This design was run with a modified .lib file in place of the original IHP SG13G2 PDK's. Gate delays, capacitances and power were changed (see the excerpt below), so these are not the results of the original IHP SG13G2. The PDK's .lef, .gds and wire RC files are unchanged.

[config.mk]
export PLATFORM = ihp-sg13g2
export DESIGN_NAME = mode_input_router
export DESIGN_NICKNAME = d
export VERILOG_FILES = /design/src/rtl/mode_input_router_pkg.sv /design/src/rtl/mode_input_router_debounce.sv /design/src/rtl/mode_input_router.sv
export SDC_FILE = /design/constraint.sdc
export NUM_CORES = 1
export LEC_CHECK = 0
export CAP_MARGIN = 25
export CORE_MARGIN = 20
export CORE_UTILIZATION = 65
export CTS_BUF_LIST = sg13g2_buf_4 sg13g2_buf_8 sg13g2_buf_16
export DETAILED_ROUTE_END_ITERATION = 8
export DONT_BUFFER_PORTS = 1
export GPL_TIMING_DRIVEN = 1
export LIB_FILES = /design/modified/sg13g2_stdcell_typ_1p20V_25C.lib
export PLACE_DENSITY = 0.85
export SLEW_MARGIN = 15
export SYNTH_ARGS = -nofsm -noshare
export SYNTH_HDL_FRONTEND = slang
export SYNTH_HIERARCHICAL = 1
export SYNTH_SLANG_ARGS = --single-unit
[constraint.sdc]
create_clock -name clk -period 5.56 [get_ports clk]
set_input_delay 0 -clock clk [delete_from_list [all_inputs] [get_ports clk]]
set_output_delay 0 -clock clk [all_outputs]
set_load 0.005 [all_outputs]
[src/rtl/mode_input_router_pkg.sv]
// rtl/mode_input_router_pkg.sv - shared mode indices, characters and timing defaults
package mode_input_router_pkg;

  localparam int MODE_WATCH     = 0;
  localparam int MODE_SET       = 1;
  localparam int MODE_ALARM     = 2;
  localparam int MODE_STOPWATCH = 3;

  localparam logic [7:0] CHAR_SPACE = 8'h20;

  // 10 ms debounce and 1 s long-press at a 50 MHz clock
  localparam int DEF_DEB_CYCLES  = 500000;
  localparam int DEF_LONG_CYCLES = 50000000;

endpackage

[src/rtl/mode_input_router_debounce.sv]
// rtl/mode_input_router_debounce.sv - single-bit synchroniser and debouncer with rise pulse
module sw_debounce
  import mode_input_router_pkg::*;
#(
  parameter int DEB_CYCLES = DEF_DEB_CYCLES
) (
  input  logic clk,
  input  logic rst,
  input  logic raw,
  output logic level,
  output logic rise
);

  localparam int CNT_W = $clog2(DEB_CYCLES + 1);

  logic             sync_a;
  logic             sync_b;
  logic [CNT_W-1:0] cnt;

  // two-flop synchroniser for the asynchronous raw input
  always_ff @(posedge clk or posedge rst) begin
    if (rst) begin
      sync_a <= 1'b0;
      sync_b <= 1'b0;
    end else begin
      sync_a <= raw;
      sync_b <= sync_a;
    end
  end

  // accept a new level only after DEB_CYCLES consecutive differing samples
  always_ff @(posedge clk or posedge rst) begin
    if (rst) begin
      cnt   <= '0;
      level <= 1'b0;
      rise  <= 1'b0;
    end else begin
      rise <= 1'b0;
      if (sync_b == level) begin
        cnt <= '0;
      end else if (cnt == CNT_W'(DEB_CYCLES - 1)) begin
        level <= sync_b;
        rise  <= sync_b;
        cnt   <= '0;
      end else begin
        cnt <= cnt + CNT_W'(1);
      end
    end
  end

endmodule

[src/rtl/mode_input_router.sv]
// rtl/mode_input_router.sv - debounced mode select with per-mode switch press/long-press routing
module mode_input_router
  import mode_input_router_pkg::*;
#(
  parameter int  N_MODES     = 4,
  parameter int  N_SW        = 4,
  parameter int  DEB_CYCLES  = DEF_DEB_CYCLES,
  parameter int  LONG_CYCLES = DEF_LONG_CYCLES,
  parameter int  CHAR_W      = 8,
  localparam int MODE_W      = $clog2(N_MODES)
) (
  input  logic                      clk,
  input  logic                      rst,
  input  logic [N_MODES-1:0]        mode_sel_in,
  input  logic [N_SW-1:0]           sw_in,
  input  logic [N_MODES*CHAR_W-1:0] char_in,
  output logic [N_SW-1:0]           sw_level,
  output logic [N_MODES*N_SW-1:0]   sw_press,
  output logic [N_MODES*N_SW-1:0]   sw_long,
  output logic [MODE_W-1:0]         mode,
  output logic                      mode_changed,
  output logic                      lockout,
  output logic [CHAR_W-1:0]         data_char
);

  localparam int HOLD_W = $clog2(LONG_CYCLES + 1);

  logic [N_SW-1:0]    sw_rise;
  logic [N_MODES-1:0] dip_level;
  logic [N_MODES-1:0] dip_rise_unused;
  logic [MODE_W-1:0]  sel_mode;
  logic               lock_q;
  logic [HOLD_W-1:0]  hold_cnt [N_SW];
  logic [N_SW-1:0]    long_hit;

  for (genvar i = 0; i < N_SW; i++) begin : g_sw_deb
    sw_debounce #(.DEB_CYCLES(DEB_CYCLES)) u_deb (
      .clk   (clk),
      .rst   (rst),
      .raw   (sw_in[i]),
      .level (sw_level[i]),
      .rise  (sw_rise[i])
    );
  end

  for (genvar i = 0; i < N_MODES; i++) begin : g_dip_deb
    sw_debounce #(.DEB_CYCLES(DEB_CYCLES)) u_deb (
      .clk   (clk),
      .rst   (rst),
      .raw   (mode_sel_in[i]),
      .level (dip_level[i]),
      .rise  (dip_rise_unused[i])
    );
  end

  // lowest-index set DIP bit picks the mode; nothing set falls back to the watch mode
  always_comb begin
    sel_mode = MODE_W'(MODE_WATCH);
    for (int m = N_MODES - 1; m >= 0; m--) begin
      if (dip_level[m]) sel_mode = MODE_W'(m);
    end
  end

  // held buttons at a mode change keep routing off until every switch is released
  assign lockout = (lock_q | mode_changed) & (|sw_level);

  // register the selected mode, flag changes and remember an active lockout
  always_ff @(posedge clk or posedge rst) begin
    if (rst) begin
      mode         <= '0;
      mode_changed <= 1'b0;
      lock_q       <= 1'b0;
    end else begin
      mode         <= sel_mode;
      mode_changed <= (sel_mode != mode);
      lock_q       <= lockout;
    end
  end

  // per-switch hold timers; a hit fires once when the hold reaches LONG_CYCLES
  always_ff @(posedge clk or posedge rst) begin
    if (rst) begin
      for (int s = 0; s < N_SW; s++) hold_cnt[s] <= '0;
      long_hit <= '0;
    end else begin
      for (int s = 0; s < N_SW; s++) begin
        if (sw_level[s] && !lockout) begin
          if (hold_cnt[s] != HOLD_W'(LONG_CYCLES)) hold_cnt[s] <= hold_cnt[s] + HOLD_W'(1);
          long_hit[s] <= (hold_cnt[s] == HOLD_W'(LONG_CYCLES - 1));
        end else begin
          hold_cnt[s] <= '0;
          long_hit[s] <= 1'b0;
        end
      end
    end
  end

  // steer press and long-press pulses to the active mode's channel only
  always_comb begin
    sw_press = '0;
    sw_long  = '0;
    for (int m = 0; m < N_MODES; m++) begin
      if (mode == MODE_W'(m) && !lockout) begin
        sw_press[m*N_SW +: N_SW] = sw_rise;
        sw_long[m*N_SW +: N_SW]  = long_hit;
      end
    end
  end

  // shared LCD bus carries the active mode's character
  always_comb begin
    data_char = CHAR_W'(CHAR_SPACE);
    for (int m = 0; m < N_MODES; m++) begin
      if (mode == MODE_W'(m)) data_char = char_in[m*CHAR_W +: CHAR_W];
    end
  end

endmodule

[ihp-sg13g2_excerpts/config.mk]
# Excerpt of ihp-sg13g2/config.mk
# The design's config.mk overrides what is set with ?=.
export DONT_USE_CELLS += \
sg13g2_lgcp_1 \
sg13g2_sighold \
sg13g2_slgcp_1 \
sg13g2_dfrbp_2
export CORE_MARGIN ?= 17.5
export PLACE_DENSITY ?= 0.65
export MIN_ROUTING_LAYER    ?= Metal2
export MAX_ROUTING_LAYER    ?= Metal5
[ihp-sg13g2_excerpts/tech.lef]
# Excerpt of ihp-sg13g2/lef/sg13g2_tech.lef
LAYER Metal1
  TYPE ROUTING ;
  DIRECTION HORIZONTAL ;
  PITCH 0.42 ;
  WIDTH 0.16 ;
END Metal1
LAYER Metal2
  TYPE ROUTING ;
  DIRECTION VERTICAL ;
  PITCH 0.48 ;
  WIDTH 0.20 ;
END Metal2
LAYER Metal3
  TYPE ROUTING ;
  DIRECTION HORIZONTAL ;
  PITCH 0.42 ;
  WIDTH 0.20 ;
END Metal3
LAYER Metal4
  TYPE ROUTING ;
  DIRECTION VERTICAL ;
  PITCH 0.48 ;
  WIDTH 0.20 ;
END Metal4
LAYER Metal5
  TYPE ROUTING ;
  DIRECTION HORIZONTAL ;
  PITCH 0.42 ;
  WIDTH 0.20 ;
END Metal5
# Excerpt of ihp-sg13g2/lef/sg13g2_stdcell.lef
SITE CoreSite
  CLASS CORE ;
  SIZE 0.48 BY 3.78 ;
END CoreSite
[ihp-sg13g2_excerpts/setRC.tcl]
# Excerpt of ihp-sg13g2/setRC.tcl
# kohm/um and pF/um, for estimates until the routed wires are extracted.
set_layer_rc -layer Metal2 -resistance 2.53519E-03 -capacitance 1.69121E-04
set_layer_rc -layer Metal3 -resistance 1.54329E-03 -capacitance 1.82832E-04
set_layer_rc -layer Metal4 -resistance 6.31424E-04 -capacitance 1.66454E-04
set_layer_rc -layer Metal5 -resistance 6.84051E-04 -capacitance 8.57431E-05
set_wire_rc -signal -resistance 2.07259E-03 -capacitance 1.73072E-04
set_wire_rc -clock -resistance 2.48603E-03 -capacitance 1.44812E-04
[ihp-sg13g2_excerpts/modified/cells.lib]
/* modified .lib (not the original values) */
/* An excerpt, not the whole library; the values are the modified ones that the flow read. Cells:
   for some kinds of gate, the type with the most instances after synthesis of the first run. It
   also covers part of the worst setup path after synthesis of the first run. Delay tables are given
   for some arcs of that path, cut to the rows and columns near its slews and loads. Of an arc's
   conditions, only those that set its delay on the path are kept. The other tables are samples, cut
   to their first index points. Everything else is left out. */
/* /design/modified/sg13g2_stdcell_typ_1p20V_25C.lib (modified) */
library (sg13g2_stdcell_typ_1p20V_25C) {
  delay_model : table_lookup;
  capacitive_load_unit (1,pf);
  leakage_power_unit : "1pW";
  time_unit : "1ns";
  voltage_unit : "1V";
  input_threshold_pct_fall : 50;
  input_threshold_pct_rise : 50;
  nom_voltage : 1.2;
  output_threshold_pct_fall : 50;
  output_threshold_pct_rise : 50;
  slew_lower_threshold_pct_fall : 20;
  slew_lower_threshold_pct_rise : 20;
  slew_upper_threshold_pct_fall : 80;
  slew_upper_threshold_pct_rise : 80;
  power_lut_template (POWER_7x7ds1) {
    variable_1 : input_transition_time;
    variable_2 : total_output_net_capacitance;
  }
  lu_table_template (TIMING_DELAY_7x7ds1) {
    variable_1 : input_net_transition;
    variable_2 : total_output_net_capacitance;
  }
  power_lut_template (passive_POWER_7x1ds1) {
    variable_1 : input_transition_time;
  }
  cell (sg13g2_a21oi_1) {
    area : 9.072;
    cell_leakage_power : 136.228;
    pin (Y) {
      direction : "output";
      function : "!((A1*A2)+B1)";
      max_capacitance : 0.3;
      timing () {
        related_pin : "A1";
        timing_sense : negative_unate;
        timing_type : combinational;
        cell_rise (TIMING_DELAY_7x7ds1) {
          index_1 ("0.0186, 0.0966");
          index_2 ("0.001, 0.0234");
          values ( \
            "0.0487866, 0.185851", \
            "0.0755537, 0.219608" \
          );
        }
      }
    }
    pin (A1) {
      direction : "input";
      capacitance : 0.00250155;
    }
    pin (A2) {
      direction : "input";
      capacitance : 0.00253108;
    }
    pin (B1) {
      direction : "input";
      capacitance : 0.00238898;
    }
  }
  cell (sg13g2_and2_1) {
    area : 9.072;
    cell_leakage_power : 159.628;
    pin (X) {
      direction : "output";
      function : "(A*B)";
      max_capacitance : 0.3;
    }
    pin (A) {
      direction : "input";
      capacitance : 0.0020849;
    }
    pin (B) {
      direction : "input";
      capacitance : 0.00207962;
    }
  }
  cell (sg13g2_and4_1) {
    area : 14.5152;
    pin (X) {
      direction : "output";
      function : "(A*B*C*D)";
      max_capacitance : 0.3;
      timing () {
        related_pin : "B";
        timing_sense : positive_unate;
        timing_type : combinational;
        cell_rise (TIMING_DELAY_7x7ds1) {
          index_1 ("0.0186, 0.0966, 0.174");
          index_2 ("0.001, 0.0234");
          values ( \
            "0.110997, 0.183393", \
            "0.13663, 0.209274", \
            "0.157087, 0.231002" \
          );
        }
      }
    }
    pin (A) {
      direction : "input";
      capacitance : 0.00194321;
    }
    pin (B) {
      direction : "input";
      capacitance : 0.00204655;
    }
    pin (C) {
      direction : "input";
      capacitance : 0.00204278;
    }
    pin (D) {
      direction : "input";
      capacitance : 0.0020493;
    }
  }
  cell (sg13g2_buf_1) {
    area : 7.2576;
    cell_leakage_power : 150.031;
    pin (X) {
      direction : "output";
      function : "A";
      max_capacitance : 0.3;
      timing () {
        related_pin : "A";
        timing_sense : positive_unate;
        timing_type : combinational;
        cell_rise (TIMING_DELAY_7x7ds1) {
          index_1 ("0.0186, 0.0966");
          index_2 ("0.001, 0.0234");
          values ( \
            "0.0586471, 0.136072", \
            "0.0979097, 0.176089" \
          );
        }
      }
    }
    pin (A) {
      direction : "input";
      capacitance : 0.00233129;
    }
  }
  cell (sg13g2_buf_2) {
    area : 9.072;
    pin (X) {
      direction : "output";
      function : "A";
      max_capacitance : 0.6;
      timing () {
        related_pin : "A";
        timing_sense : positive_unate;
        timing_type : combinational;
        cell_fall (TIMING_DELAY_7x7ds1) {
          index_1 ("0.0186, 0.0966");
          index_2 ("0.001, 0.0468, 0.078");
          values ( \
            "0.0720363, 0.14463, 0.186093", \
            "0.114848, 0.188976, 0.230539" \
          );
        }
      }
    }
    pin (A) {
      direction : "input";
      capacitance : 0.00269784;
    }
  }
  cell (sg13g2_dfrbpq_1) {
    area : 48.9888;
    cell_leakage_power : 796.405;
    pin (Q) {
      direction : "output";
      function : "IQ";
      max_capacitance : 0.3;
      timing () {
        related_pin : "CLK";
        timing_sense : non_unate;
        timing_type : rising_edge;
        cell_rise (TIMING_DELAY_7x7ds1) {
          index_1 ("0.0186, 0.0966, 0.174");
          index_2 ("0.001, 0.0234, 0.039");
          values ( \
            "0.162564, 0.230418, 0.275467", \
            "0.201638, 0.27009, 0.315259", \
            "0.228334, 0.29666, 0.341818" \
          );
        }
      }
    }
    pin (CLK) {
      direction : "input";
      capacitance : 0.00276968;
      internal_power () {
        rise_power (passive_POWER_7x1ds1) {
          index_1 ("0.0186, 0.0966");
          values ( \
            "0.00950025, 0.00916803" \
          );
        }
      }
    }
    pin (D) {
      direction : "input";
      capacitance : 0.00141962;
    }
    pin (RESET_B) {
      direction : "input";
      capacitance : 0.00508666;
    }
    ff (IQ,IQN) {
      clear : "RESET_B'";
      clocked_on : "CLK";
      next_state : "D";
    }
  }
  cell (sg13g2_inv_1) {
    area : 5.4432;
    cell_leakage_power : 127.266;
    pin (Y) {
      direction : "output";
      function : "!(A)";
      max_capacitance : 0.3;
      timing () {
        related_pin : "A";
        timing_sense : negative_unate;
        timing_type : combinational;
        cell_rise (TIMING_DELAY_7x7ds1) {
          index_1 ("0.0186, 0.0966");
          index_2 ("0.001, 0.0234, 0.039");
          values ( \
            "0.020976, 0.0865948, 0.1307", \
            "0.0406301, 0.129927, 0.175789" \
          );
        }
      }
    }
    pin (A) {
      direction : "input";
      capacitance : 0.00246601;
    }
  }
  cell (sg13g2_mux4_1) {
    area : 38.1024;
    cell_leakage_power : 702.112;
    pin (X) {
      direction : "output";
      function : "(A0*(!S0*!S1))+(A1*(S0*!S1))+(A2*(!S0*S1))+(A3*(S0*S1))";
      max_capacitance : 0.3;
      timing () {
        related_pin : "A0";
        timing_sense : positive_unate;
        timing_type : combinational;
        cell_rise (TIMING_DELAY_7x7ds1) {
          index_1 ("0.0186, 0.0966");
          index_2 ("0.001, 0.0234");
          values ( \
            "0.171866, 0.271469", \
            "0.213057, 0.312829" \
          );
        }
      }
    }
    pin (A0) {
      direction : "input";
      capacitance : 0.0020868;
    }
    pin (A1) {
      direction : "input";
      capacitance : 0.00206981;
    }
    pin (A2) {
      direction : "input";
      capacitance : 0.00208579;
    }
    pin (A3) {
      direction : "input";
      capacitance : 0.00213211;
    }
    pin (S0) {
      direction : "input";
      capacitance : 0.00618659;
    }
    pin (S1) {
      direction : "input";
      capacitance : 0.00376354;
    }
  }
  cell (sg13g2_nand4_1) {
    area : 10.8864;
    cell_leakage_power : 131.863;
    pin (Y) {
      direction : "output";
      function : "!(A*B*C*D)";
      max_capacitance : 0.3;
      timing () {
        related_pin : "C";
        timing_sense : negative_unate;
        timing_type : combinational;
        cell_fall (TIMING_DELAY_7x7ds1) {
          index_1 ("0.0186, 0.0966");
          index_2 ("0.001, 0.0234, 0.039");
          values ( \
            "0.0807735, 0.262256, 0.387213", \
            "0.106937, 0.292844, 0.418227" \
          );
        }
      }
    }
    pin (A) {
      direction : "input";
      capacitance : 0.00255522;
    }
    pin (B) {
      direction : "input";
      capacitance : 0.0026792;
    }
    pin (C) {
      direction : "input";
      capacitance : 0.00269587;
    }
    pin (D) {
      direction : "input";
      capacitance : 0.00266941;
    }
  }
  cell (sg13g2_nor2_1) {
    area : 7.2576;
    cell_leakage_power : 156.725;
    pin (Y) {
      direction : "output";
      function : "!(A+B)";
      max_capacitance : 0.3;
      timing () {
        related_pin : "B";
        timing_sense : negative_unate;
        timing_type : combinational;
        cell_fall (TIMING_DELAY_7x7ds1) {
          index_1 ("0.0186, 0.0966");
          index_2 ("0.001, 0.0234");
          values ( \
            "0.0236938, 0.0796398", \
            "0.0466522, 0.129363" \
          );
        }
      }
      internal_power () {
        related_pin : "B";
        rise_power (POWER_7x7ds1) {
          index_1 ("0.0186, 0.0966");
          index_2 ("0.001, 0.0234, 0.039");
          values ( \
            "0.00227585, 0.00270153, 0.00270408", \
            "0.00219086, 0.00244346, 0.00247965" \
          );
        }
      }
    }
    pin (A) {
      direction : "input";
      capacitance : 0.00322312;
    }
    pin (B) {
      direction : "input";
      capacitance : 0.0030942;
    }
  }
  cell (sg13g2_o21ai_1) {
    area : 9.072;
    cell_leakage_power : 278.608;
    pin (Y) {
      direction : "output";
      function : "!((A1+A2)*B1)";
      max_capacitance : 0.3;
      timing () {
        related_pin : "A1";
        timing_sense : negative_unate;
        timing_type : combinational;
        cell_rise (TIMING_DELAY_7x7ds1) {
          index_1 ("0.0186, 0.0966");
          index_2 ("0.001, 0.0234");
          values ( \
            "0.0975886, 0.326495", \
            "0.139209, 0.373807" \
          );
        }
      }
    }
    pin (A1) {
      direction : "input";
      capacitance : 0.00252866;
    }
    pin (A2) {
      direction : "input";
      capacitance : 0.00250545;
    }
    pin (B1) {
      direction : "input";
      capacitance : 0.00240722;
    }
  }
  cell (sg13g2_or2_1) {
    area : 9.072;
    cell_leakage_power : 196.47;
    pin (X) {
      direction : "output";
      function : "(A+B)";
      max_capacitance : 0.3;
      timing () {
        related_pin : "A";
        timing_sense : positive_unate;
        timing_type : combinational;
        cell_rise (TIMING_DELAY_7x7ds1) {
          index_1 ("0.0186, 0.0966, 0.174");
          index_2 ("0.001, 0.0234");
          values ( \
            "0.0518574, 0.112554", \
            "0.086048, 0.147226", \
            "0.108097, 0.170075" \
          );
        }
      }
    }
    pin (A) {
      direction : "input";
      capacitance : 0.0017775;
    }
    pin (B) {
      direction : "input";
      capacitance : 0.00165393;
    }
  }
  cell (sg13g2_xnor2_1) {
    area : 14.5152;
    cell_leakage_power : 210.348;
    pin (Y) {
      direction : "output";
      function : "!(A^B)";
      max_capacitance : 0.3;
      timing () {
        related_pin : "B";
        timing_sense : positive_unate;
        timing_type : combinational;
        when : "A";
        cell_rise (TIMING_DELAY_7x7ds1) {
          index_1 ("0.0966, 0.174");
          index_2 ("0.001, 0.0234");
          values ( \
            "0.084278, 0.141676", \
            "0.10221, 0.160359" \
          );
        }
      }
      internal_power () {
        related_pin : "B";
        rise_power (POWER_7x7ds1) {
          index_1 ("0.0186, 0.0966");
          index_2 ("0.001, 0.0234, 0.039");
          values ( \
            "0.00906831, 0.00903062, 0.00882489", \
            "0.00868392, 0.00886364, 0.00881996" \
          );
        }
      }
    }
    pin (A) {
      direction : "input";
      capacitance : 0.00584666;
    }
    pin (B) {
      direction : "input";
      capacitance : 0.00529184;
    }
  }
}
Results with the modified .lib:
; ---- Use of the excerpt's cells after synthesis of the first run
[synth_cell_usage]
columns = cell, count, total_area_um2
row1 = dfrbpq_1, 296, 14500.7
row2 = nor2_1, 241, 1749.1
row3 = xnor2_1, 159, 2307.9
row4 = inv_1, 93, 506.2
row5 = nand4_1, 76, 827.4
row6 = buf_1, 52, 377.4
row7 = and2_1, 36, 326.6
row8 = and4_1, 18, 261.3
row9 = a21oi_1, 12, 108.9
row10 = buf_2, 12, 108.9
row11 = o21ai_1, 11, 99.8
row12 = or2_1, 11, 99.8
row13 = mux4_1, 8, 304.8
row14 = other types (17), 462, 5194.6
row15 = all cells, 1487, 26773.3

; ---- Cell delays on the worst setup path before layout of the first run
; No wires, ideal clock.
[synth_path_start]
path_kind = reg-to-reg
launch_clk_at_ns = 0.0000
[synth_path_arcs]
columns = cell, arc, edges, in_slew_ns, load_pF, arc_delay_ns, t_out_ns
row1 = dfrbpq_1, CLK to Q, rise to rise, 0.0000, 0.0160, 0.1987, 0.1987
row2 = and4_1, B to X, rise to rise, 0.0779, 0.0024, 0.1349, 0.3336
row3 = buf_1, A to X, rise to rise, 0.0322, 0.0157, 0.1164, 0.4501
row4 = nand4_1, C to Y, rise to fall, 0.0866, 0.0023, 0.1144, 0.5644
row5 = buf_1, A to X, fall to fall, 0.0760, 0.0184, 0.1422, 0.7067
row6 = buf_2, A to X, fall to fall, 0.0779, 0.0330, 0.1561, 0.8628
row7 = nor3_1, A to Y, fall to rise, 0.0743, 0.0053, 0.1443, 1.0070
row8 = xnor2_1, B to Y, rise to rise, 0.1198, 0.0032, 0.0952, 1.1022
row9 = nor2_1, B to Y, rise to fall, 0.0613, 0.0014, 0.0376, 1.1399
[synth_path_end]
arrival_ns = 1.1399
required_time_ns = 5.4281
setup_slack_ns = 4.2882

Results with the modified .lib:
==> reports/qor_table.md, run 1 <==
| Step | Item | Reported |
|:---|:---|:---|
| clock tree | CTS root buffer | sg13g2_buf_8 |
| place | Placement-stage worst setup slack | 3960 ps |
| setup path | Maximum fanout along the worst path | 8 |
| drt | # DRC | 0 |
| timing | Final Hold Fails | 0 |
| finish | Area growth syn-to-layout | 8.86% |
| drt | Detailed-route wire length per cell | 26.2 µm |
| die | Core area | 39600 µm² |
| global route | Residual overflow from global routing | 0 |
| drt | Metal4 WL | 1460 µm |
| global route | Wire length of the first global-routing pass | 66100 µm |
| setup path | Setup slack of the most critical reg-to-reg path | 3940 ps |
| global route | Antenna violations before repair | 0 |
| setup path | Kind of end point of the critical path | output pin |
| global route | Gr usage total | 9.15% |
| synth | Number of nets produced by synthesis | 1513 |
| timing | TNS Setup | 0 ps |
| drt | Vias | 10600 |
| timing | Final Hold Slack | 28.7 ps |
| drt | DRT antenna net count | 0 |
| timing | Setup repair after global routing missed its margin | false |
| synth | Number of warnings printed during yosys synthesis | 11 |
| timing | Min Clock Period, post-route | 1910 ps |
| power and ir drop | Share of total power in the clock network | 45.3% |
| clock tree | CTS Buffer Depth | 3 |
| drt | Highest routed layer | Metal5 |
| clock tree | Post-CTS setup buffers | 0 |
| die | Taps Inserted | 0 |
| clock tree | Clock insertion delay at the later pin of the skew report | 380 ps |
| timing | Max-fanout violation count | 0 |
| clock tree | CTS tree | built |
| setup path | Worst EP required | 5560 ps |
| drt | First-pass DRT Iterations | 5 |
| die | Io pins | 90 |
| power and ir drop | Internal power of the cells | 3990 µW |
| timing | Final max-slew violation count | 0 |
| place | Detailed Place HPWL | 29100 µm |
| place | RePlAce Congestion | 0.567 |
| die | Initial core utilization | 66.8% |
| setup path | Type of element launching the critical path | register |
| setup path | Category of the most critical setup path | reg -> out |
| clock tree | Clock transition at the registers of the reported paths | 30 ps |
| global route | Largest net degree at the start of global routing | 9 |
| drt | Iteration-0 DRC count of the detailed router | 807 |
| finish | Count of inserted antenna diode cells | 0 |
| setup path | Depth of the worst register-to-register path | 6 |
| timing | Largest clock skew in the final design | 8.66 ps |
| timing | Headroom to the max-slew limit | 72.3% |
| power and ir drop | Fraction of power spent switching nets | 14.1% |
| die | Height of the die | 242 µm |
| power and ir drop | Proportion of power drawn by flip-flops and latches | 53.2% |
| finish | Fraction of final layout cells with drive strength greater than 1 | 6.05% |
| synth | Mapped Avg Cell Area | 18.0 µm² |
| power and ir drop | Comb pwr share | 1.5% |
| setup path | Crit Reg-Reg Endpoint | hold_cnt[77] |
| finish | Area of the multi-input gates | 11200 µm² |
| die | FP Rows | 52 |
| clock tree | Total CTS buffers | 46 |
| finish | # fillers | 1586 |
| global route | Vias in the first global route | 10300 |
| timing | Setup slack of the critical path after layout | 3650 ps |
| finish | Final Net Count | 1595 |
| timing | Worst Max-Slew Pin Slew | 694 ps |
| drt | Post-route Metal2 wirelength | 23100 µm |
| synth | Number of cells produced by synthesis | 1471 |
| power and ir drop | Peak supply drop | 5.36 mV |
| timing | Ratio of final minimum period to clock period | 34.3% |
| place | Port Buf Inserts | 0 |
| die | Die Footprint | 58500 µm² |
| status | Run status | finished clean |
| drt | Routed Metal3 length | 16100 µm |
| power and ir drop | Reported net switching power | 655 µW |
| clock tree | Maximum level of the CTS H-tree | 3 |
| clock tree | Number of sinks driven by the clock tree | 292 |
| power and ir drop | Leakage power of the design | 1.37 µW |
| timing | Maximum frequency from static timing analysis | 0.525 GHz |
| run | Max cap viols | 0 |
| synth | Post-synth design cell area | 26500 µm² |
| power and ir drop | Power density normalized to cell area | 161 nW/µm² |
| setup path | Critical Path Source | g_sw_deb[1].u_deb/level |
| finish | Final Core Density | 72.7% |
| worst hold path | Hold WC Path Type | in -> async |
| drt | Routed via count divided by cell count | 6.79 |
| timing | Finish-stage setup viols | 0 |
| setup path | Data arrival, critical path | 1910 ps |
| die | Horiz. Die Dim | 242 µm |
| drt | Post-detailed-routing wire length | 40700 µm |
| finish | Sequential cell area | 14300 µm² |
| setup path | Start of the worst register-to-register path | hold_cnt[53] |
## area by class of cell
type	instances	area share (%)
Timing Repair Buffer	98	2.75
Multi-Input combinational cell	1022	38.8
Inverter	93	1.76
Clock buffer	49	7.04
Sequential cell	292	49.7
Clock inverter	1	0.0378
## repair_timing
item | in CTS | in global routing
hold buffers | 9 | 0
hold endpoints to repair | 27 | 0
gates resized for setup | 0 | 0
## power groups by stage
stage | clock network (µW) | registers (µW) | logic (µW)
after floorplan | 0 | 2490 | 43.2
after global placement | 0 | 2490 | 61.6
after detailed placement | 0 | 2490 | 64.6
after CTS | 2120 | 2470 | 71.0
after global routing | 2190 | 2470 | 77.5
final | 2100 | 2470 | 69.9
## cell usage in the layout, fill, tap and decap left out, types with 58 or more instances in the layout
cell	n
sg13g2_nor3_1	90
sg13g2_dfrbpq_1	292
sg13g2_nor2_1	241
sg13g2_nor4_1	77
sg13g2_nand4_1	76
sg13g2_xnor2_1	159
sg13g2_inv_1	93
sg13g2_nand2_1	58
sg13g2_buf_1	89
sg13g2_nand3_1	71
sg13g2_xor2_1	75
## state kept, by name, indices dropped and copies added, names as in the netlist
register,cells
hold_cnt,104
g_dip_deb.u_deb/cnt,76
g_sw_deb.u_deb/cnt,76
g_dip_deb.u_deb/level,4
g_dip_deb.u_deb/sync_a,4
g_dip_deb.u_deb/sync_b,4
g_sw_deb.u_deb/level,4
g_sw_deb.u_deb/rise,4
g_sw_deb.u_deb/sync_a,4
g_sw_deb.u_deb/sync_b,4
long_hit,4
mode,2
lock_q,1
mode_changed,1
## worst max path at each step
stage / slack [ps] / depth (start not counted) / endpoint
after floorplan: 3370 / 1 / hold_cnt[0]
after global placement: 4020 / 5 / hold_cnt[82]
after detailed placement: 3960 / 5 / hold_cnt[100]
after CTS: 3620 / 4 / sw_press[5]
after global routing: 3460 / 4 / sw_long[6]
final: 3650 / 4 / sw_long[14]
## layer usage
metal | vias up | GRT usage, %
Metal4 | 10 | 0.366
Metal3 | 268 | 12.6
Metal2 | 4848 | 25.0
Metal1 | 5436 | -
Metal5 | - | 0
## worst max-delay path: stages (launching register included)
cell	delay, ps
sg13g2_dfrbpq_1	290
sg13g2_nor4_1	210
sg13g2_nor2_1	210
sg13g2_nor3_1	600
sg13g2_and2_1	210
## stage by stage
stage	power, µW	instance area (µm²)	std cells
6_report	4640	28800	1555
3_3_place_gp	2550	26600	1496
5_1_grt	4740	28800	1555
4_1_cts	4660	28800	1555
2_1_floorplan	2540	26500	1471
3_5_place_dp	2560	26600	1496
Note: power is estimated with default switching activity, not from simulation.
==> inputs of run 2 (changes only) <==
--- a/config.mk
+++ b/config.mk
@@ -7,13 +7,13 @@
 export LEC_CHECK = 0
 export CAP_MARGIN = 25
 export CORE_MARGIN = 20
-export CORE_UTILIZATION = 65
+export CORE_UTILIZATION = 56
 export CTS_BUF_LIST = sg13g2_buf_4 sg13g2_buf_8 sg13g2_buf_16
 export DETAILED_ROUTE_END_ITERATION = 8
 export DONT_BUFFER_PORTS = 1
 export GPL_TIMING_DRIVEN = 1
 export LIB_FILES = /design/modified/sg13g2_stdcell_typ_1p20V_25C.lib
-export PLACE_DENSITY = 0.85
+export PLACE_DENSITY = 0.78
 export SLEW_MARGIN = 15
 export SYNTH_ARGS = -nofsm -noshare
 export SYNTH_HDL_FRONTEND = slang
==> constraint.sdc (replaced) <==
create_clock -name clk -period 1.6 [get_ports clk]
set_input_delay 0 -clock clk [delete_from_list [all_inputs] [get_ports clk]]
set_output_delay 0 -clock clk [all_outputs]
set_load 0.005 [all_outputs]
Results with the modified .lib:
==> run 2 against run 1 <==
Effect of this change: hold slack lost 2.6 ps; first-iteration DRC count shrank 31%; sequential share of layout area shrank 0.61 points.
==> reports/qor_table.md, run 2 (synthesized netlist as in run 1, its figures left out) <==
| Step | Item | Reported | Delta |
|:---|:---|:---|:---|
| worst hold path | Hold WC Path Type | in -> async |  |
| timing | Headroom to the max-slew limit | 85.1% | +13 points |
| clock tree | CTS root buffer | sg13g2_buf_8 |  |
| drt | First-pass DRT Iterations | 5 | unchanged |
| power and ir drop | Overall Power | 16200 µW | +250% |
| global route | Antenna violations before repair | 0 | unchanged |
| power and ir drop | Peak supply drop | 10.5 mV | +96% |
| drt | Post-detailed-routing wire length | 41300 µm | +1.4% |
| finish | Number of non-filler instances in the completed layout | 1599 | +2.8% |
| finish | Largest registers | hold_cnt (104), g_dip_deb.u_deb/cnt (76), g_sw_deb.u_deb/cnt (76) |  |
| clock tree | CTS Buffer Depth | 3 | unchanged |
| setup path | Data arrival, critical path | 1670 ps | -240 ps |
| run | Max cap viols | 0 | unchanged |
| timing | Maximum frequency from static timing analysis | 0.682 GHz |  |
| finish | Area growth syn-to-layout | 10.2% |  |
| setup path | Worst EP required | 1800 ps | -3760 ps |
| finish | Final Net Count | 1639 | +2.8% |
| finish | Final Core Density | 63.5% | -9.2 points |
| setup path | Type of element launching the critical path | register |  |
| finish | Most frequent cells in the layout | 290 x sg13g2_dfrbpq_1, 239 x sg13g2_nor2_1, 159 x sg13g2_xnor2_1, 128 x sg13g2_buf_1, 92 x sg13g2_inv_1 |  |
| drt | DRT antenna net count | 0 | unchanged |
| timing | Final Hold Fails | 0 | unchanged |
| status | Run status | finished clean |  |
| clock tree | Clock insertion delay at the later pin of the skew report | 380 ps | about the same |
| global route | Largest net degree at the start of global routing | 9 | unchanged |
| place | Detailed Place HPWL | 29900 µm | +2.6% |
| clock tree | Total CTS buffers | 46 | unchanged |
| timing | Max-fanout violation count | 0 | unchanged |
| drt | # DRC | 0 | unchanged |
| global route | Wire length of the first global-routing pass | 67100 µm | +1.6% |
| finish | Finished layout cell area | 29200 µm² | +1.3% |
| setup path | Start of the worst register-to-register path | hold_cnt[27] |  |
| place | Placed Area | 26900 µm² | +1.2% |
| finish | Leading cell type in the layout, fill and taps excluded | sg13g2_dfrbpq_1 |  |
| die | Horiz. Die Dim | 257 µm | +6.5% |
| die | Height of the die | 257 µm | +6.5% |
| clock tree | CTS tree | built |  |
| finish | # fillers | 2135 | +35% |
| place | Port Buf Inserts | 0 | unchanged |
| finish | Number of flip-flops under the largest register name | 104 | unchanged |
| place | Placement-stage worst setup slack | 92.2 ps | -3860 ps |
| die | Io pins | 90 | unchanged |
| timing | Setup slack of the critical path after layout | 134 ps | -3520 ps |
| timing | Min Clock Period, post-route | 1470 ps |  |
| die | Core area | 45900 µm² | +16% |
| drt | Vias | 10600 | -0.076% |
| setup path | Category of the most critical setup path | reg -> reg |  |
| clock tree | Clock transition at the registers of the reported paths | 30 ps | about the same |
| global route | Vias in the first global route | 10500 | +2.6% |
| global route | Gr usage total | 8.17% | -0.98 points |
| finish | Count of inserted antenna diode cells | 0 | unchanged |
| clock tree | Number of sinks driven by the clock tree | 292 | unchanged |
| place | RePlAce Congestion | 0.522 | -7.9% |
| timing | Final max-slew violation count | 0 | unchanged |
| die | Die Footprint | 66200 µm² | +13% |
| die | Initial core utilization | 57.6% | -9.2 points |
| clock tree | Maximum level of the CTS H-tree | 3 | unchanged |
| setup path | Kind of end point of the critical path | register |  |
| finish | Sequential cell area | 14300 µm² | about the same |
| power and ir drop | Leakage power of the design | 1.97 µW | +44% |
| drt | Iteration-0 DRC count of the detailed router | 554 | -31% |
| drt | Detailed-route wire length per cell | 25.8 µm | -1.4% |
| global route | Residual overflow from global routing | 0 | unchanged |
| drt | Routed via count divided by cell count | 6.60 | -2.8% |
| power and ir drop | Power density normalized to cell area | 554 nW/µm² | +240% |
| timing | Finish-stage setup viols | 0 | unchanged |
| setup path | Maximum fanout along the worst path | 7 | -1 |
| finish | Register ranked first by flip-flop count | hold_cnt |  |
| timing | Ratio of final minimum period to clock period | 91.6% |  |
| place | Placed cell count | 1538 | +2.8% |
| timing | Largest clock skew in the final design | 11.4 ps | +2.74 ps |
| finish | Area of the multi-input gates | 11200 µm² | +0.29% |
| setup path | Critical Path Source | hold_cnt[27] |  |
| finish | Fraction of final layout cells with drive strength greater than 1 | 6.69% | +0.65 points |
| die | Taps Inserted | 0 | unchanged |
| die | FP Rows | 56 | +7.7% |
| timing | Worst Max-Slew Pin Slew | 373 ps | -321 ps |
## run 2: changes by cell type in the layout (fill, tap and decap cells not counted), moves of 2 or more
cell | before | now
sg13g2_buf_1 | 89 | 128
sg13g2_buf_2 | 0 | 5
sg13g2_dfrbpq_1 | 292 | 290
sg13g2_dfrbpq_2 | 0 | 2
sg13g2_nor2_1 | 241 | 239
sg13g2_nor2_2 | 0 | 2
sg13g2_nor3_1 | 90 | 88
sg13g2_nor3_2 | 1 | 3
## run 2: power breakdown
group          total (µW)  internal (µW)  switching (µW)
Combinational         246           85.6             161
Clock                7330           5230            2100
Sequential           8580           8540            43.1
Total               16200          13900            2300
## run 2: repair_timing
item                                    CTS  global route
setup buffers                             0             2
hold buffers                              9             0
endpoints found under the setup margin   32            34
pin swaps                                 0             2
resized for setup                         5             5
endpoints found under the hold margin    39             0
## run 2: layer usage
layer	vias to the layer above	wire, µm	global-route usage, %
Metal1	5520	-	-
Metal2	4825	23100	21.5
Metal3	207	17100	12.0
Metal4	2	1020	0.204
Metal5	-	46	0
## run 2: cell type report
cell class	count	share of cell area (%)
flip-flops and latches	292	49.0
multi-input cells	1022	38.4
clock buffers	49	6.95
repair buffers	142	3.84
inverters	93	1.74
clock inverters	1	0.0373
## run 2: worst paths after layout
| check | to | slack (ps) | cells after the start |
|---|---|---|---|
| max | long_hit[2] | 130 | 4 |
| min in group clk | g_dip_deb[1].u_deb/sync_a | 80 | 1 |
| min reg2reg | g_sw_deb[2].u_deb/sync_b | 200 | 0 |
| min | mode_changed | 30 | 2 |
| max in group asynchronous | g_dip_deb[0].u_deb/cnt[18] | 440 | 4 |
| max reg2reg | long_hit[2] | 130 | 4 |
## run 2: metrics by stage
stage                     hold WS (ps)  setup TNS (ps)
after global routing              25.4           -7.16
after floorplan                   33.5               0
after CTS                         9.47               0
final                             26.1               0
after detailed placement          33.8               0
after global placement            33.7               0
## run 2: critical path, stage by stage (launching register included)
cell and delay [ps]:
sg13g2_dfrbpq_1 230, sg13g2_nand4_1 310, sg13g2_nor2_1 370, sg13g2_nand3_1 200, sg13g2_nor4_1 180
